$ cat config.mk
export PLATFORM = ihp-sg13g2
export DESIGN_NAME = mig_cmd_sched_flat
export DESIGN_NICKNAME = d
export VERILOG_FILES = /design/src/rtl/mig_cmd_sched_if.sv /design/src/rtl/mig_cmd_sched.sv /design/src/flat_wrapper.sv
export SDC_FILE = /design/constraint.sdc
export NUM_CORES = 1
export LEC_CHECK = 0
export BUFFER_PORTS_ARGS = -buffer_cell sg13g2_buf_2
export CORE_MARGIN = 20
export CORE_UTILIZATION = 51
export DETAILED_ROUTE_END_ITERATION = 7
export HOLD_SLACK_MARGIN = 0.03
export PLACE_DENSITY = 0.88
export SYNTH_ARGS = -nofsm -noshare
export SYNTH_HDL_FRONTEND = slang
export SYNTH_SLANG_ARGS = --single-unit
$ cat constraint.sdc
create_clock -name clk -period 1.9 [get_ports clk]
set_clock_uncertainty 0.15 [all_clocks]
set_input_delay 0.38 -clock clk [delete_from_list [all_inputs] [get_ports clk]]
set_output_delay 0.38 -clock clk [all_outputs]
set_load 0.05 [all_outputs]
$ cat src/rtl/mig_cmd_sched_if.sv
`default_nettype none
// ============================================================================
//  Module   : mig_cmd_sched_if
//  Purpose  : Bundles the request-queue, write-data-buffer, MIG app command,
//             MIG write-data, MIG read-return and status signals of the
//             command scheduler.
//  Modports : master - scheduler side (drives pops, MIG app outputs, status)
//             slave  - environment side (queue, wd buffer, MIG core)
//  Revision : 1.0 - initial release
// ============================================================================
interface mig_cmd_sched_if #(
  parameter int APPAW = 28,
  parameter int DW    = 128
);
  // Request queue
  logic                init_calib_complete;
  logic                rqempty;
  logic [31:0]         qraddr;
  logic                rd_bwt;
  logic                rnext;
  // Write-data buffer
  logic                wd_valid;
  logic [DW-1:0]       wd_data;
  logic [DW/8-1:0]     wd_mask;
  logic                wd_next;
  // MIG command
  logic                app_en;
  logic [2:0]          app_cmd;
  logic [APPAW-1:0]    app_addr;
  logic                app_rdy;
  // MIG write data
  logic                app_wdf_wren;
  logic                app_wdf_end;
  logic [DW-1:0]       app_wdf_data;
  logic [DW/8-1:0]     app_wdf_mask;
  logic                app_wdf_rdy;
  // MIG read return and requester-side copy
  logic [DW-1:0]       app_rd_data;
  logic                app_rd_data_valid;
  logic [DW-1:0]       rd_data;
  logic                rd_valid;
  // Status
  logic                busy;
  logic                sched_err;

  modport master (
    input  init_calib_complete, rqempty, qraddr, rd_bwt,
    input  wd_valid, wd_data, wd_mask,
    input  app_rdy, app_wdf_rdy, app_rd_data, app_rd_data_valid,
    output rnext, wd_next,
    output app_en, app_cmd, app_addr,
    output app_wdf_wren, app_wdf_end, app_wdf_data, app_wdf_mask,
    output rd_data, rd_valid, busy, sched_err
  );

  modport slave (
    output init_calib_complete, rqempty, qraddr, rd_bwt,
    output wd_valid, wd_data, wd_mask,
    output app_rdy, app_wdf_rdy, app_rd_data, app_rd_data_valid,
    input  rnext, wd_next,
    input  app_en, app_cmd, app_addr,
    input  app_wdf_wren, app_wdf_end, app_wdf_data, app_wdf_mask,
    input  rd_data, rd_valid, busy, sched_err
  );
endinterface
`default_nettype wire

$ cat src/rtl/mig_cmd_sched.sv
`default_nettype none
// ============================================================================
//  Module   : mig_cmd_sched
//  Purpose  : Pops one request at a time from the queue head and issues it to
//             the MIG app interface as a single BL8 command. Writes first
//             send one write-data beat, then the command. Reads are limited
//             to RD_OUTST in flight; read return data is registered back.
//  Ports    : clk    - sole clock
//             rst_n  - asynchronous active-low reset
//             bus    - mig_cmd_sched_if.master (queue, wd buffer, MIG app,
//                      read return, busy, sched_err)
//  Options  : MIG_SCHED_WDOG_EN - enables the stall watchdog driving
//             sched_err; when undefined sched_err is tied low.
//  Revision : 1.0 - initial release
// ============================================================================
module mig_cmd_sched #(
  parameter int APPAW    = 28,
  parameter int DW       = 128,
  parameter int RD_OUTST = 4,
  parameter int WDOG_LIM = 1023
) (
  input  wire logic       clk,
  input  wire logic       rst_n,
  mig_cmd_sched_if.master bus
);
  localparam int MW = DW / 8;

  typedef enum logic [1:0] {
    S_IDLE  = 2'd0,
    S_RCMD  = 2'd1,
    S_WDATA = 2'd2,
    S_WCMD  = 2'd3
  } state_t;

  state_t            r_state;
  state_t            w_state_nxt;
  logic [3:0]        r_outst;
  logic              w_can_pop;
  logic              w_start_rd;
  logic              w_start_wr;
  logic              w_rnext;
  logic              w_wd_next;
  logic              w_outst_inc;
  logic              w_outst_dec;
  logic [APPAW-1:0]  w_cmd_addr;

  logic              r_app_en;
  logic [2:0]        r_app_cmd;
  logic [APPAW-1:0]  r_app_addr;
  logic              r_wdf_wren;
  logic [DW-1:0]     r_wdf_data;
  logic [MW-1:0]     r_wdf_mask;
  logic              r_rd_valid;
  logic [DW-1:0]     r_rd_data;

  // BL8 alignment: address bits above APPAW dropped, low three bits cleared.
  assign w_cmd_addr = {bus.qraddr[APPAW-1:3], 3'b000};

  // rst_n is included so the combinational pop pulse stays low during reset.
  assign w_can_pop  = rst_n && (r_state == S_IDLE) && bus.init_calib_complete && !bus.rqempty;
  assign w_start_rd = w_can_pop &&  bus.rd_bwt && (r_outst < 4'(RD_OUTST));
  assign w_start_wr = w_can_pop && !bus.rd_bwt && bus.wd_valid;

  // ---------------------------------------------------------------- FSM
  always_ff @(posedge clk or negedge rst_n) begin
    if (!rst_n) r_state <= S_IDLE;
    else        r_state <= w_state_nxt;
  end

  always_comb begin
    w_state_nxt = r_state;
    w_rnext     = 1'b0;
    w_wd_next   = 1'b0;
    case (r_state)
      S_IDLE: begin
        if (w_start_rd) begin
          w_rnext     = 1'b1;
          w_state_nxt = S_RCMD;
        end else if (w_start_wr) begin
          w_rnext     = 1'b1;
          w_state_nxt = S_WDATA;
        end
      end
      S_RCMD: begin
        if (bus.app_rdy) w_state_nxt = S_IDLE;
      end
      S_WDATA: begin
        if (bus.app_wdf_rdy) begin
          w_wd_next   = 1'b1;
          w_state_nxt = S_WCMD;
        end
      end
      S_WCMD: begin
        if (bus.app_rdy) w_state_nxt = S_IDLE;
      end
      default: w_state_nxt = S_IDLE;
    endcase
  end

  assign bus.rnext   = w_rnext;
  assign bus.wd_next = w_wd_next;

  // ------------------------------------------------- registered MIG outputs
  // Strobes follow the next state so they rise one cycle after the pop and
  // fall the cycle after acceptance. Command/address/data are captured at
  // pop and held constant for the whole command.
  always_ff @(posedge clk or negedge rst_n) begin
    if (!rst_n) begin
      r_app_en   <= 1'b0;
      r_app_cmd  <= 3'b000;
      r_app_addr <= '0;
      r_wdf_wren <= 1'b0;
      r_wdf_data <= '0;
      r_wdf_mask <= '0;
    end else begin
      r_app_en   <= (w_state_nxt == S_RCMD) || (w_state_nxt == S_WCMD);
      r_wdf_wren <= (w_state_nxt == S_WDATA);
      if (w_start_rd) begin
        r_app_cmd  <= 3'b001;
        r_app_addr <= w_cmd_addr;
      end else if (w_start_wr) begin
        r_app_cmd  <= 3'b000;
        r_app_addr <= w_cmd_addr;
        r_wdf_data <= bus.wd_data;
        r_wdf_mask <= bus.wd_mask;
      end
    end
  end

  assign bus.app_en       = r_app_en;
  assign bus.app_cmd      = r_app_cmd;
  assign bus.app_addr     = r_app_addr;
  assign bus.app_wdf_wren = r_wdf_wren;
  assign bus.app_wdf_end  = r_wdf_wren;
  assign bus.app_wdf_data = r_wdf_data;
  assign bus.app_wdf_mask = r_wdf_mask;

  // ------------------------------------------------ outstanding reads
  assign w_outst_inc = (r_state == S_RCMD) && bus.app_rdy && (r_outst < 4'(RD_OUTST));
  assign w_outst_dec = bus.app_rd_data_valid && (r_outst != 4'd0);

  always_ff @(posedge clk or negedge rst_n) begin
    if (!rst_n) begin
      r_outst <= 4'd0;
    end else begin
      case ({w_outst_inc, w_outst_dec})
        2'b10:   r_outst <= r_outst + 4'd1;
        2'b01:   r_outst <= r_outst - 4'd1;
        default: r_outst <= r_outst;
      endcase
    end
  end

  // ------------------------------------------------ read return
  always_ff @(posedge clk or negedge rst_n) begin
    if (!rst_n) begin
      r_rd_valid <= 1'b0;
      r_rd_data  <= '0;
    end else begin
      r_rd_valid <= bus.app_rd_data_valid;
      if (bus.app_rd_data_valid) r_rd_data <= bus.app_rd_data;
    end
  end

  assign bus.rd_valid = r_rd_valid;
  assign bus.rd_data  = r_rd_data;
  assign bus.busy     = (r_state != S_IDLE) || (r_outst != 4'd0);

  // ------------------------------------------------ stall watchdog
`ifdef MIG_SCHED_WDOG_EN
  localparam int WCW = $clog2(WDOG_LIM + 1);
  logic [WCW-1:0] r_wdog_cnt;
  logic           r_sched_err;
  logic           w_stall;

  assign w_stall = (((r_state == S_RCMD) || (r_state == S_WCMD)) && !bus.app_rdy) ||
                   ((r_state == S_WDATA) && !bus.app_wdf_rdy);

  // The error latches on the WDOG_LIM-th consecutive stall cycle; the FSM
  // itself keeps waiting for the handshake.
  always_ff @(posedge clk or negedge rst_n) begin
    if (!rst_n) begin
      r_wdog_cnt  <= '0;
      r_sched_err <= 1'b0;
    end else begin
      if (!w_stall)                                r_wdog_cnt <= '0;
      else if (r_wdog_cnt != WCW'(WDOG_LIM))       r_wdog_cnt <= r_wdog_cnt + WCW'(1);
      if (w_stall && (r_wdog_cnt == WCW'(WDOG_LIM - 1))) r_sched_err <= 1'b1;
    end
  end

  assign bus.sched_err = r_sched_err;
`else
  logic w_unused_wdog;
  assign w_unused_wdog = ^WDOG_LIM;
  assign bus.sched_err = 1'b0;
`endif

  // Address bits outside the MIG address range are intentionally unused.
  logic w_unused_addr;
  assign w_unused_addr = ^{bus.qraddr[31:APPAW], bus.qraddr[2:0]};

endmodule
`default_nettype wire

$ cat src/flat_wrapper.sv
// flat-port wrapper written by rule: the top's interface ports become plain ports
module mig_cmd_sched_flat 
#(
  parameter int APPAW    = 28,
  parameter int DW       = 128,
  parameter int RD_OUTST = 4,
  parameter int WDOG_LIM = 1023
)
  (clk, rst_n, bus_init_calib_complete, bus_rqempty, bus_qraddr, bus_rd_bwt, bus_wd_valid, bus_wd_data, bus_wd_mask, bus_app_rdy, bus_app_wdf_rdy, bus_app_rd_data, bus_app_rd_data_valid, bus_rnext, bus_wd_next, bus_app_en, bus_app_cmd, bus_app_addr, bus_app_wdf_wren, bus_app_wdf_end, bus_app_wdf_data, bus_app_wdf_mask, bus_rd_data, bus_rd_valid, bus_busy, bus_sched_err);
  mig_cmd_sched_if #(.APPAW(APPAW), .DW(DW)) bus_i ();
  input  wire logic clk;
  input  wire logic rst_n;
  input wire logic [$bits(bus_i.init_calib_complete)-1:0] bus_init_calib_complete;
  input wire logic [$bits(bus_i.rqempty)-1:0] bus_rqempty;
  input wire logic [$bits(bus_i.qraddr)-1:0] bus_qraddr;
  input wire logic [$bits(bus_i.rd_bwt)-1:0] bus_rd_bwt;
  input wire logic [$bits(bus_i.wd_valid)-1:0] bus_wd_valid;
  input wire logic [$bits(bus_i.wd_data)-1:0] bus_wd_data;
  input wire logic [$bits(bus_i.wd_mask)-1:0] bus_wd_mask;
  input wire logic [$bits(bus_i.app_rdy)-1:0] bus_app_rdy;
  input wire logic [$bits(bus_i.app_wdf_rdy)-1:0] bus_app_wdf_rdy;
  input wire logic [$bits(bus_i.app_rd_data)-1:0] bus_app_rd_data;
  input wire logic [$bits(bus_i.app_rd_data_valid)-1:0] bus_app_rd_data_valid;
  output wire logic [$bits(bus_i.rnext)-1:0] bus_rnext;
  output wire logic [$bits(bus_i.wd_next)-1:0] bus_wd_next;
  output wire logic [$bits(bus_i.app_en)-1:0] bus_app_en;
  output wire logic [$bits(bus_i.app_cmd)-1:0] bus_app_cmd;
  output wire logic [$bits(bus_i.app_addr)-1:0] bus_app_addr;
  output wire logic [$bits(bus_i.app_wdf_wren)-1:0] bus_app_wdf_wren;
  output wire logic [$bits(bus_i.app_wdf_end)-1:0] bus_app_wdf_end;
  output wire logic [$bits(bus_i.app_wdf_data)-1:0] bus_app_wdf_data;
  output wire logic [$bits(bus_i.app_wdf_mask)-1:0] bus_app_wdf_mask;
  output wire logic [$bits(bus_i.rd_data)-1:0] bus_rd_data;
  output wire logic [$bits(bus_i.rd_valid)-1:0] bus_rd_valid;
  output wire logic [$bits(bus_i.busy)-1:0] bus_busy;
  output wire logic [$bits(bus_i.sched_err)-1:0] bus_sched_err;
  assign bus_i.init_calib_complete = bus_init_calib_complete;
  assign bus_i.rqempty = bus_rqempty;
  assign bus_i.qraddr = bus_qraddr;
  assign bus_i.rd_bwt = bus_rd_bwt;
  assign bus_i.wd_valid = bus_wd_valid;
  assign bus_i.wd_data = bus_wd_data;
  assign bus_i.wd_mask = bus_wd_mask;
  assign bus_i.app_rdy = bus_app_rdy;
  assign bus_i.app_wdf_rdy = bus_app_wdf_rdy;
  assign bus_i.app_rd_data = bus_app_rd_data;
  assign bus_i.app_rd_data_valid = bus_app_rd_data_valid;
  assign bus_rnext = bus_i.rnext;
  assign bus_wd_next = bus_i.wd_next;
  assign bus_app_en = bus_i.app_en;
  assign bus_app_cmd = bus_i.app_cmd;
  assign bus_app_addr = bus_i.app_addr;
  assign bus_app_wdf_wren = bus_i.app_wdf_wren;
  assign bus_app_wdf_end = bus_i.app_wdf_end;
  assign bus_app_wdf_data = bus_i.app_wdf_data;
  assign bus_app_wdf_mask = bus_i.app_wdf_mask;
  assign bus_rd_data = bus_i.rd_data;
  assign bus_rd_valid = bus_i.rd_valid;
  assign bus_busy = bus_i.busy;
  assign bus_sched_err = bus_i.sched_err;
  mig_cmd_sched #(.APPAW(APPAW), .DW(DW), .RD_OUTST(RD_OUTST), .WDOG_LIM(WDOG_LIM)) u_core (.clk(clk), .rst_n(rst_n), .bus(bus_i));
endmodule
$ cat ihp-sg13g2_excerpts/config.mk
# From ihp-sg13g2/config.mk (excerpt)
# The design's config.mk overrides what is set with ?=.
export DONT_USE_CELLS += \
sg13g2_lgcp_1 \
sg13g2_sighold \
sg13g2_slgcp_1 \
sg13g2_dfrbp_2
export IO_PLACER_V ?= Metal2
export IO_PLACER_H ?= Metal3
export MIN_ROUTING_LAYER    ?= Metal2
export MAX_ROUTING_LAYER    ?= Metal5
$ cat ihp-sg13g2_excerpts/tech.lef
# From ihp-sg13g2/lef/sg13g2_tech.lef (excerpt)
LAYER Metal2
  TYPE ROUTING ;
  DIRECTION VERTICAL ;
  PITCH 0.48 ;
  WIDTH 0.20 ;
END Metal2
LAYER Metal3
  TYPE ROUTING ;
  DIRECTION HORIZONTAL ;
  PITCH 0.42 ;
  WIDTH 0.20 ;
END Metal3
LAYER Metal4
  TYPE ROUTING ;
  DIRECTION VERTICAL ;
  PITCH 0.48 ;
  WIDTH 0.20 ;
END Metal4
LAYER Metal5
  TYPE ROUTING ;
  DIRECTION HORIZONTAL ;
  PITCH 0.42 ;
  WIDTH 0.20 ;
END Metal5
# From ihp-sg13g2/lef/sg13g2_stdcell.lef (excerpt)
SITE CoreSite
  CLASS CORE ;
  SIZE 0.48 BY 3.78 ;
END CoreSite
$ cat ihp-sg13g2_excerpts/setRC.tcl
# From ihp-sg13g2/setRC.tcl (excerpt)
# Resistance in kohm and capacitance in pF, per um of wire. Final timing uses extracted values instead.
set_layer_rc -layer Metal2 -resistance 2.53519E-03 -capacitance 1.69121E-04
set_layer_rc -layer Metal3 -resistance 1.54329E-03 -capacitance 1.82832E-04
set_layer_rc -layer Metal4 -resistance 6.31424E-04 -capacitance 1.66454E-04
set_layer_rc -layer Metal5 -resistance 6.84051E-04 -capacitance 8.57431E-05
set_wire_rc -signal -resistance 2.07259E-03 -capacitance 1.73072E-04
set_wire_rc -clock -resistance 2.48603E-03 -capacitance 1.44812E-04
$ cat ihp-sg13g2_excerpts/cells.lib
/* Parts of the Liberty data used for synthesis and timing (excerpt, values as in the source).
   Cells: for some kinds of gate, the type with the most instances after synthesis (run 1). Some
   cells of the worst setup path after synthesis (run 1) are included. Some of that path's arcs have
   their delay table, with only the index points near the path's slews and loads. Further tables are
   examples, with their first few index points only. Everything else is left out. */
/* ihp-sg13g2/lib/sg13g2_stdcell_typ_1p20V_25C.lib */
library (sg13g2_stdcell_typ_1p20V_25C) {
  delay_model : table_lookup;
  capacitive_load_unit (1,pf);
  leakage_power_unit : "1pW";
  time_unit : "1ns";
  voltage_unit : "1V";
  input_threshold_pct_fall : 50;
  input_threshold_pct_rise : 50;
  nom_temperature : 25;
  nom_voltage : 1.2;
  output_threshold_pct_fall : 50;
  output_threshold_pct_rise : 50;
  slew_lower_threshold_pct_fall : 20;
  slew_lower_threshold_pct_rise : 20;
  slew_upper_threshold_pct_fall : 80;
  slew_upper_threshold_pct_rise : 80;
  operating_conditions (sg13g2_stdcell_typ_1p20V_25C) {
    process : 1;
    temperature : 25;
    voltage : 1.2;
  }
  power_lut_template (POWER_7x7ds1) {
    variable_1 : input_transition_time;
    variable_2 : total_output_net_capacitance;
  }
  lu_table_template (TIMING_DELAY_7x7ds1) {
    variable_1 : input_net_transition;
    variable_2 : total_output_net_capacitance;
  }
  power_lut_template (passive_POWER_7x1ds1) {
    variable_1 : input_transition_time;
  }
  cell (sg13g2_buf_16) {
    area : 45.36;
    pin (X) {
      direction : "output";
      function : "A";
      timing () {
        related_pin : "A";
        timing_sense : positive_unate;
        timing_type : combinational;
        cell_fall (TIMING_DELAY_7x7ds1) {
          index_1 ("0.0186, 0.0966, 0.174");
          index_2 ("0.001, 0.3744");
          values ( \
            "0.0631229, 0.12956", \
            "0.100157, 0.167888", \
            "0.124746, 0.194519" \
          );
        }
      }
    }
    pin (A) {
      direction : "input";
      capacitance : 0.0170499;
      rise_capacitance : 0.0173358;
      fall_capacitance : 0.016764;
    }
  }
  cell (sg13g2_buf_2) {
    area : 9.072;
    cell_leakage_power : 181.545;
    pin (X) {
      direction : "output";
      function : "A";
    }
    pin (A) {
      direction : "input";
      capacitance : 0.00261926;
      rise_capacitance : 0.002663;
      fall_capacitance : 0.00257552;
    }
  }
  cell (sg13g2_buf_8) {
    area : 23.5872;
    pin (X) {
      direction : "output";
      function : "A";
      timing () {
        related_pin : "A";
        timing_sense : positive_unate;
        timing_type : combinational;
        cell_fall (TIMING_DELAY_7x7ds1) {
          index_1 ("0.0186, 0.0966");
          index_2 ("0.001, 0.1872");
          values ( \
            "0.0630408, 0.128584", \
            "0.100198, 0.166951" \
          );
        }
      }
    }
    pin (A) {
      direction : "input";
      capacitance : 0.00856578;
      rise_capacitance : 0.00870885;
      fall_capacitance : 0.00842272;
    }
  }
  cell (sg13g2_dfrbpq_1) {
    area : 48.9888;
    cell_leakage_power : 510.516;
    pin (Q) {
      direction : "output";
      function : "IQ";
    }
    pin (CLK) {
      direction : "input";
      capacitance : 0.00276968;
      rise_capacitance : 0.00296935;
      fall_capacitance : 0.00253673;
      internal_power () {
        rise_power (passive_POWER_7x1ds1) {
          index_1 ("0.0186, 0.0966");
          values ( \
            "0.0110468, 0.0106605" \
          );
        }
      }
    }
    pin (D) {
      direction : "input";
      capacitance : 0.00141962;
      rise_capacitance : 0.00140953;
      fall_capacitance : 0.00142972;
    }
    pin (RESET_B) {
      direction : "input";
      capacitance : 0.00508666;
      rise_capacitance : 0.00509659;
      fall_capacitance : 0.00507838;
    }
    ff (IQ,IQN) {
      clear : "RESET_B'";
      clocked_on : "CLK";
      next_state : "D";
    }
  }
  cell (sg13g2_inv_1) {
    area : 5.4432;
    pin (Y) {
      direction : "output";
      function : "!(A)";
      timing () {
        related_pin : "A";
        timing_sense : negative_unate;
        timing_type : combinational;
        cell_rise (TIMING_DELAY_7x7ds1) {
          index_1 ("0.0186, 0.0966, 0.174");
          index_2 ("0.039, 0.0648");
          values ( \
            "0.128137, 0.199515", \
            "0.172342, 0.243951", \
            "0.211237, 0.285953" \
          );
        }
      }
    }
    pin (A) {
      direction : "input";
      capacitance : 0.00286745;
      rise_capacitance : 0.0029192;
      fall_capacitance : 0.00281571;
    }
  }
  cell (sg13g2_mux2_1) {
    area : 18.144;
    cell_leakage_power : 246.339;
    pin (X) {
      direction : "output";
      function : "(!S*A0)+(S*A1)";
      internal_power () {
        related_pin : "S";
        rise_power (POWER_7x7ds1) {
          index_1 ("0.0186, 0.0966, 0.174");
          index_2 ("0.001, 0.0234");
          values ( \
            "0.00907677, 0.00945737", \
            "0.00898543, 0.00934673", \
            "0.00895423, 0.00924473" \
          );
        }
      }
    }
    pin (A0) {
      direction : "input";
      capacitance : 0.00278055;
      rise_capacitance : 0.00282301;
      fall_capacitance : 0.00273808;
    }
    pin (A1) {
      direction : "input";
      capacitance : 0.00288461;
      rise_capacitance : 0.0029269;
      fall_capacitance : 0.00284232;
    }
    pin (S) {
      direction : "input";
      capacitance : 0.00505031;
      rise_capacitance : 0.00509659;
      fall_capacitance : 0.00500403;
    }
  }
  cell (sg13g2_nand2_2) {
    area : 10.8864;
    pin (Y) {
      direction : "output";
      function : "!(A*B)";
      timing () {
        related_pin : "A";
        timing_sense : negative_unate;
        timing_type : combinational;
        cell_fall (TIMING_DELAY_7x7ds1) {
          index_1 ("0.0966, 0.174");
          index_2 ("0.001, 0.0468");
          values ( \
            "0.0486642, 0.169885", \
            "0.0604594, 0.205843" \
          );
        }
      }
    }
    pin (A) {
      direction : "input";
      capacitance : 0.00559162;
      rise_capacitance : 0.00568422;
      fall_capacitance : 0.00549903;
    }
    pin (B) {
      direction : "input";
      capacitance : 0.00571313;
      rise_capacitance : 0.00595231;
      fall_capacitance : 0.00547395;
    }
  }
  cell (sg13g2_nand3b_1) {
    area : 12.7008;
    pin (Y) {
      direction : "output";
      function : "!(!A_N*B*C)";
      timing () {
        related_pin : "A_N";
        timing_sense : positive_unate;
        timing_type : combinational;
        cell_fall (TIMING_DELAY_7x7ds1) {
          index_1 ("0.0186, 0.0966, 0.174");
          index_2 ("0.001, 0.0234");
          values ( \
            "0.0761481, 0.214057", \
            "0.107709, 0.245637", \
            "0.127132, 0.265134" \
          );
        }
      }
    }
    pin (A_N) {
      direction : "input";
      capacitance : 0.00222256;
      rise_capacitance : 0.00225252;
      fall_capacitance : 0.00219259;
    }
    pin (B) {
      direction : "input";
      capacitance : 0.00297309;
      rise_capacitance : 0.00307879;
      fall_capacitance : 0.00286738;
    }
    pin (C) {
      direction : "input";
      capacitance : 0.00298984;
      rise_capacitance : 0.00311115;
      fall_capacitance : 0.00286853;
    }
  }
  cell (sg13g2_nor2_1) {
    area : 7.2576;
    pin (Y) {
      direction : "output";
      function : "!(A+B)";
      timing () {
        related_pin : "B";
        timing_sense : negative_unate;
        timing_type : combinational;
        cell_rise (TIMING_DELAY_7x7ds1) {
          index_1 ("0.0186, 0.0966, 0.174");
          index_2 ("0.001, 0.0234, 0.039");
          values ( \
            "0.0354437, 0.167884, 0.257977", \
            "0.0583183, 0.203188, 0.293381", \
            "0.0706742, 0.236449, 0.327929" \
          );
        }
      }
    }
    pin (A) {
      direction : "input";
      capacitance : 0.00304068;
      rise_capacitance : 0.00301218;
      fall_capacitance : 0.00306918;
    }
    pin (B) {
      direction : "input";
      capacitance : 0.00291906;
      rise_capacitance : 0.00299277;
      fall_capacitance : 0.00284534;
    }
  }
  cell (sg13g2_nor3_1) {
    area : 9.072;
    cell_leakage_power : 95.0841;
    pin (Y) {
      direction : "output";
      function : "!(A+B+C)";
    }
    pin (A) {
      direction : "input";
      capacitance : 0.00301098;
      rise_capacitance : 0.00297013;
      fall_capacitance : 0.00305182;
    }
    pin (B) {
      direction : "input";
      capacitance : 0.00302226;
      rise_capacitance : 0.00301265;
      fall_capacitance : 0.00303188;
    }
    pin (C) {
      direction : "input";
      capacitance : 0.00289876;
      rise_capacitance : 0.00297618;
      fall_capacitance : 0.00282134;
    }
  }
}
# Cells and area after synthesis (run 1), for the excerpt's cell types
# cell n total_area_um2
set synth_cell_usage {}
lappend synth_cell_usage {dfrbpq_1 306 14990.6}
lappend synth_cell_usage {mux2_1 293 5316.2}
lappend synth_cell_usage {buf_2 15 136.1}
lappend synth_cell_usage {buf_8 11 259.5}
lappend synth_cell_usage {buf_16 8 362.9}
lappend synth_cell_usage {nor3_1 5 45.4}
lappend synth_cell_usage {nor2_1 5 36.3}
lappend synth_cell_usage {inv_1 5 27.2}
lappend synth_cell_usage {nand3b_1 1 12.7}
lappend synth_cell_usage {nand2_2 1 10.9}
lappend synth_cell_usage {{types not in the excerpt (18)} 40 411.8}
lappend synth_cell_usage {{all cells} 690 21609.5}

# Worst setup path after synthesis (run 1), arc by arc
# Ideal clock, no wire load.
dict set report synth_launch {
  path_kind {input-to-output}
  input_arrival_ns 0.3800
}
# cell pins edge_in_out input_slew_ns fanout load_pF arc_delay_ns
set synth_arcs {}
lappend synth_arcs {nand3b_1 A_N->Y fall->fall 0.0000 3 0.0118 0.1348}
lappend synth_arcs {nor2_1 B->Y fall->rise 0.1221 2 0.0088 0.1152}
lappend synth_arcs {nand2_2 A->Y rise->fall 0.1056 1 0.0084 0.0701}
lappend synth_arcs {buf_8 A->X fall->fall 0.0523 8 0.0636 0.1013}
lappend synth_arcs {buf_16 A->X fall->fall 0.0399 10 0.0478 0.0816}
lappend synth_arcs {inv_1 A->Y fall->rise 0.0256 1 0.0500 0.1625}
dict set report synth_capture {
  arrival_time_ns 1.0456
  t_required_ns 1.3700
  path_slack_ns 0.3244
}

==> results.cfg, run 1 <==
[place]
post-place-cells = 1372
numPortBuffers = 610
gp_congestion = 0.6852
hpwl_mm = 48.33
place_area_um2 = 27270
pre_cts_slack_ns = 0.1380

[worst_setup_path]
start_kind = register
crit_slowest_cell = dfrbpq_1
critPathMaxFanout = 6
path_buf_inv = 2
worstSetupEndpointType = output pin
regToRegStartpoint = u_core.r_state[0]
arrival_ns = 1.21
worst-endpoint-required_ns = 1.37
critical-path-top-delay-family = simple AND/OR/NAND/NOR gates
crit_path_start = u_core.r_outst[2]
slowest_delay_ns = 0.20
crit_chain = or2_1 -> o21ai_1 -> nand2_2 -> inv_1 -> buf_2
path_class = register to output pin

[synthesis]
synth.avg_cell_area_um2 = 31.32
ys_ff_latch = 306
netlist_area_um2 = 21610
synth-main-ff-cell = dfrbpq_1
ys_seq_area_share_pct = 69.37
synthCells = 690
yosysUniqueCellTypes = 28
yosys_warnings = 1

[clocking]
cts-root-buf = buf_8
ctsResizeCount = 0
cts-buffers-inserted = 48
clk_pin_slew_worst_paths_ns = 0.03
clock_sinks = 306
hold_buffers = 0
clk_path_buf_depth = 3
clk_latency_ns = 0.30
cts_tree = done
cts_setup_buffers = 0
htree_levels = 3

[die]
core-area_um2 = 41160
die_h_um = 245.8
ios = 624
taps = 0
start_util_pct = 52.50
num_rows = 53
dieArea_um2 = 60440
die_w_um = 245.8

[global_routing]
overflow = 0
grt_max_degree = 9
grt_usage_pct = 12.43
antenna_found_initial = 0
grt_pass1_vias = 9053
grt_pass1_wl_mm = 82.33

[final_layout]
layout_commonest_cell = buf_2
syn2layout_area_growth_pct = 35.79
drive_above_1_share_pct = 48.38
nets = 1735
fin_area_um2 = 29340
fin_cells = 1422
n_antenna_cell = 0
final_util_pct = 71.29
final_cell_mix = buf_2, dfrbpq_1, mux2_1

[timing]
finalHoldWorstSlack_ns = 0.1188
setup_slack_ns = 0.1613
drv_slew = 0
drv_fanout = 0
finalHoldViolCount = 0
max_slew_margin_pct = 89.18
fin_crit_ns = 1.739
finalSetupTns_ns = 0
post-route-period-util_pct = 91.51
fmax_ghz = 0.5751
worst_slew_pin_slew_ns = 0.2713
setup_viol = 0
rsz0062_at_grt = false

[drt]
wl_mm = 59.66
first_pass_iters = 4
routedWlPerCell_um = 41.95
drt-initial-drc-count = 469
viasPerCell = 5.866
ant_nets = 0
dr_total_vias = 8341
drc = 0

[power]
leakagePower_nw = 1039
power_density_nw_per_um2 = 827.5
ir_worst_vdd_uv = 7562
p_total_mw = 24.28

[min_path]
worstHoldStart = bus_wd_data[36]
min_path_type = input port to register

[run_status]
status = completed

[job]
drv_cap = 0
[final timing paths]
path,endpoint,slack (ns),depth (start not counted)
max in group asynchronous,u_core.bus.app_wdf_data[47],0.51,5
hold / removal,u_core.bus.app_wdf_data[36],0.12,2
min in group asynchronous,u_core.bus.app_wdf_data[116],0.16,1
hold reg to reg,u_core.r_outst[3],0.15,1
setup / recovery,bus_rnext,0.16,5
setup reg to reg,u_core.bus.app_wdf_data[51],0.47,6
[sequential cells by signal, summed over array words and instances (netlist names)]
register,count
u_core.bus.app_wdf_data,128
u_core.bus.rd_data,128
u_core.bus.app_addr,25
u_core.bus.app_wdf_mask,16
u_core.r_outst,4
u_core.r_state,2
u_core.bus.app_cmd,1
u_core.bus.app_wdf_end,1
u_core.bus.rd_valid,1
[cell families (layout without fill, tap and decap cells)]
logic type      count (synthesis)  in the layout  synth area share, %
compound gates                  8              8               0.3693
mux                           297            297                24.97
buf+inv                        48            775                3.938
flops                         306            306                69.37
other cells                     1              6              0.03359
xor+xnor                        1              1              0.06717
simple gates                   29             29                1.251
[final cells by class]
| type | instances | area (um^2) |
|---|---|---|
| repair buffers | 720 | 6448 |
| clock buffers | 50 | 2072 |
| fillers | 1523 | 11820 |
| multi-input cells | 335 | 5761 |
| flip-flops and latches | 306 | 14990 |
| inverters | 5 | 27.22 |
| tie cells | 6 | 43.55 |
[synth_stat cells (2+ instances only)]
library cell | count | area share, %
nand2_1 | 4 | 0.13
buf_16 | 8 | 1.7
buf_8 | 11 | 1.2
nor3_1 | 5 | 0.21
inv_1 | 5 | 0.13
mux2_2 | 4 | 0.37
buf_1 | 9 | 0.30
mux2_1 | 293 | 25
dfrbpq_1 | 306 | 69
buf_2 | 15 | 0.63
or2_1 | 2 | 0.084
o21ai_1 | 5 | 0.21
nand2b_1 | 3 | 0.13
nand3_1 | 2 | 0.084
nor2_1 | 5 | 0.17
[per-layer routing]
metal   track usage (%)  wire (um)  vias to the layer above
Metal1                -          -                     4147
Metal2            29.35      30330                     4052
Metal3            20.83      28230                      140
Metal4           0.4099       1086                        2
Metal5                0          4                        -
[worst reg2reg max path, stage delays in order, from the launching register on]
cell and delay (ns):
dfrbpq_1 0.20, or2_1 0.16, nor3_2 0.15, buf_8 0.13
buf_2 0.15, buf_2 0.18, mux2_1 0.19
[report_power, final]
part / switching [mW] / internal, mW
logic: 4.67 / 2.22
registers: 0.768 / 11.3
clock network: 1.80 / 3.47
Note: power is estimated with default switching activity, not from simulation.
==> run 2: changes to the inputs <==
Settings changed: MAX_ROUTING_LAYER set to Metal4.
==> results.cfg, run 2 (synthesis results as in run 1) <==
[clocking]
hold_buffers = 0
ctsResizeCount = 0
cts_setup_buffers = 0
cts-buffers-inserted = 48
clk_path_buf_depth = 3
clock_sinks = 306
clk_latency_ns = 0.30
clk_pin_slew_worst_paths_ns = 0.03
cts_tree = done
cts-root-buf = buf_8
htree_levels = 3

[die]
num_rows = 53
dieArea_um2 = 60440
core-area_um2 = 41160
taps = 0
die_w_um = 245.8
die_h_um = 245.8
start_util_pct = 52.50
ios = 624

[min_path]
hold-path-cell-count = 2
worstHoldStart = bus_app_rd_data[20]
min_path_type = input port to register
hold_end = u_core.bus.rd_data[20]

[job]
drv_cap = 0

[drt]
drt-initial-drc-count = 450
ant_nets = 0
routedWlPerCell_um = 41.90
metal2_length_mm = 30.36
first_pass_iters = 4
drc = 0
wl_mm = 59.58
metal4WireLength_mm = 1.032
dr_total_vias = 8344
viasPerCell = 5.868
route.metal3.wl_mm = 28.19

[global_routing]
antenna_found_initial = 0
grt_pass1_wl_mm = 82.48
grt_max_degree = 9
grt_pass1_vias = 9159
overflow = 0
grt_usage_pct = 17.20

[worst_setup_path]
worst-endpoint-required_ns = 1.37
worstSetupEndpointType = output pin
path_class = register to output pin
arrival_ns = 1.20
slowest_delay_ns = 0.20
start_kind = register
crit_slowest_cell = dfrbpq_1
regToRegStartpoint = u_core.r_state[0]
critPathMaxFanout = 6
crit_chain = or2_1 -> o21ai_1 -> nand2_2 -> inv_1 -> buf_2
worstReg2RegEnd = u_core.bus.app_wdf_data[51]
reg2reg_depth = 6
r2r_setup_slack_ns = 0.46

[final_layout]
layout_commonest_cell = buf_2
register_area_um2 = 14990
final_cell_mix = buf_2, dfrbpq_1, mux2_1
syn2layout_area_growth_pct = 35.79
multi_input_area_um2 = 5761
fillerInstances = 1523
fin_cells = 1422
n_antenna_cell = 0
drive_above_1_share_pct = 48.38
nets = 1735

[timing]
setup_viol = 0
max_slew_margin_pct = 89.17
fin_crit_ns = 1.730
fmax_ghz = 0.5780
finalHoldViolCount = 0
post-route-period-util_pct = 91.05
worst_slew_pin_slew_ns = 0.2714
drv_slew = 0
finalSetupTns_ns = 0
drv_fanout = 0
rsz0062_at_grt = false
finalHoldWorstSlack_ns = 0.1171

[place]
hpwl_mm = 48.33
gp_congestion = 0.8585
post-place-cells = 1372
numPortBuffers = 610

[run_status]
status = completed

[power]
power_density_nw_per_um2 = 827.5
ir_worst_vdd_uv = 7645
p_total_mw = 24.28
leakagePower_nw = 1039
-- run 2: how the worst max path moves through the flow --
stage,start,end,cells after the start
after floorplan,bus_rqempty,bus_rnext,6
after global placement,rst_n,bus_rnext,6
after detailed placement,rst_n,bus_rnext,6
after CTS,u_core.r_outst[2],bus_rnext,5
after global routing,u_core.r_outst[2],bus_rnext,5
final,u_core.r_outst[2],bus_rnext,5
-- run 2: area by class of cell --
class | instances | share of cell area [%]
clock buffers | 50 | 7.062
inverters | 5 | 0.09275
flip-flops and latches | 306 | 51.09
tie cells | 6 | 0.1484
multi-input cells | 335 | 19.63
repair buffers | 720 | 21.98
-- run 2: per-stage QoR --
step	instance area (um^2)	utilization [%]	worst slack (ns)
finish	29340	71.29	0.1700
global route	29340	71.29	0.02461
CTS	29340	71.29	0.1293
detailed placement	27270	66.26	0.1380
global placement	27270	66.26	0.1652
floorplan	21650	-	0.3244
-- run 2: worst max-delay path: cells and delay by family, from the launching register on --
| family | cells | cell delay [ns] |
|---|---|---|
| compound gates | 1 | 0.13 |
| buf+inv | 2 | 0.24 |
| flops | 1 | 0.20 |
| simple gates | 2 | 0.34 |
-- run 2: layer usage --
layer | up-vias | GRT usage (%) | share of wire (%)
Metal5 | - | - | 0
Metal4 | 0 | 0.4387 | 1.7
Metal3 | 130 | 20.84 | 47
Metal2 | 4069 | 29.28 | 51
Metal1 | 4145 | - | -
-- run 2: power by group --
| group | internal, mW | switching, mW | total (mW) |
|---|---|---|---|
| combinational | 2.22 | 4.67 | 6.89 |
| clock | 3.47 | 1.81 | 5.28 |
| sequential | 11.3 | 0.766 | 12.1 |
==> run 3: changes to the inputs <==
Settings changed: CORE_ASPECT_RATIO set to 0.6.
==> results.cfg, run 3 (synthesis results as in run 1) <==
[final_layout]
final_cell_mix = buf_2, dfrbpq_1, mux2_1
register_area_um2 = 14990
drive_above_1_share_pct = 47.82
multi_input_area_um2 = 5761
syn2layout_area_growth_pct = 35.62
layout_commonest_cell = buf_2
nets = 1737
fillerInstances = 1580
fin_cells = 1424
final_util_pct = 71.24
n_antenna_cell = 0

[place]
hpwl_mm = 46.72
gp_congestion = 0.8046
pre_cts_slack_ns = 0.05359
post-place-cells = 1374
numPortBuffers = 610

[timing]
setup_slack_ns = 0.09909
fmax_ghz = 0.5553
finalHoldViolCount = 0
drv_fanout = 0
fin_crit_ns = 1.801
drv_slew = 0
max_slew_margin_pct = 88.92
finalSetupTns_ns = 0
post-route-period-util_pct = 94.78
rsz0062_at_grt = false
setup_viol = 0
worst_slew_pin_slew_ns = 0.2778

[worst_setup_path]
slowest_delay_ns = 0.21
worst-endpoint-required_ns = 1.37
critical-path-top-delay-family = simple AND/OR/NAND/NOR gates
crit_slowest_cell = nand3b_1
r2r_setup_slack_ns = 0.43
path_common_cell = buf_2
critPathMaxFanout = 7
path_class = input port to output pin
worstSetupEndpointType = output pin
path_buf_inv = 3
arrival_ns = 1.27
crit_chain = buf_2 -> nand3b_1 -> nor2_1 -> nand2_2 -> inv_1 -> buf_2
start_kind = input port

[global_routing]
grt_pass1_wl_mm = 80.52
overflow = 0
grt_max_degree = 9
grt_pass1_vias = 9107
antenna_found_initial = 0
grt_usage_pct = 16.51

[clocking]
clk_latency_ns = 0.30
clk_pin_slew_worst_paths_ns = 0.03
cts_tree = done
cts_setup_buffers = 0
clock_sinks = 306
ctsResizeCount = 0
cts-buffers-inserted = 48
clk_path_buf_depth = 3
htree_levels = 3
hold_buffers = 0
cts-root-buf = buf_8

[min_path]
min_path_type = input port to register

[power]
power_density_nw_per_um2 = 826.4
leakagePower_nw = 1031
ir_worst_vdd_uv = 7793

[die]
num_rows = 41
start_util_pct = 52.53
die_h_um = 199.4
ios = 624
dieArea_um2 = 60980
core-area_um2 = 41140
die_w_um = 305.7
taps = 0

[drt]
routedWlPerCell_um = 40.50
metal4WireLength_um = 685
dr_total_vias = 8271
viasPerCell = 5.808
drc = 0
metal2_length_mm = 32.49
first_pass_iters = 4
route.metal3.wl_mm = 24.49
wl_mm = 57.67
drt-initial-drc-count = 394
ant_nets = 0

[job]
drv_cap = 0

[run_status]
status = completed
## run 3: cell count changes in the layout (fill, tap and decap cells not counted)
cell	delta
buf_4	+1
buf_8	-3
buf_1	+9
buf_2	-5
## run 3: final timing paths
| kind | from | end | cells past startpoint |
|---|---|---|---|
| hold reg to reg | u_core.r_outst[3] | u_core.r_outst[3] | 1 |
| min in group asynchronous | rst_n | u_core.bus.rd_data[125] | 2 |
| max in group asynchronous | rst_n | u_core.bus.app_addr[23] | 5 |
| setup reg to reg | u_core.r_state[0] | u_core.bus.app_wdf_data[84] | 6 |
| hold / removal | bus_app_rd_data[19] | u_core.bus.rd_data[19] | 2 |
| setup / recovery | rst_n | bus_rnext | 6 |
## run 3: cell type report
cell class / count / share of cell area, %
sequential: 306 / 51.15
timing repair buffer: 722 / 21.88
multi-input combinational: 335 / 19.66
clock buffer: 50 / 7.070
tie: 6 / 0.1486
inverter: 5 / 0.09287
## run 3: per-layer routing
layer	GRT usage (%)	vias up	part of all wire, %
Metal5	-	-	0
Metal4	0.07159	0	1.2
Metal3	18.26	83	42
Metal2	30.67	4038	56
Metal1	-	4150	-
## run 3: stage by stage
step | cell area (um^2) | power, mW | hold slack [ns]
floorplan | 21650 | 16.45 | 0.1261
global placement | 27230 | 18.77 | 0.1392
detailed placement | 27230 | 18.93 | 0.1379
CTS | 29310 | 24.27 | 0.08344
global route | 29310 | 24.84 | 0.07139
finish | 29310 | 24.22 | 0.1115
## run 3: where the power goes
group / switching, mW / internal, mW
sequential: 0.755 / 11.3
combinational: 4.63 / 2.21
clock: 1.81 / 3.47
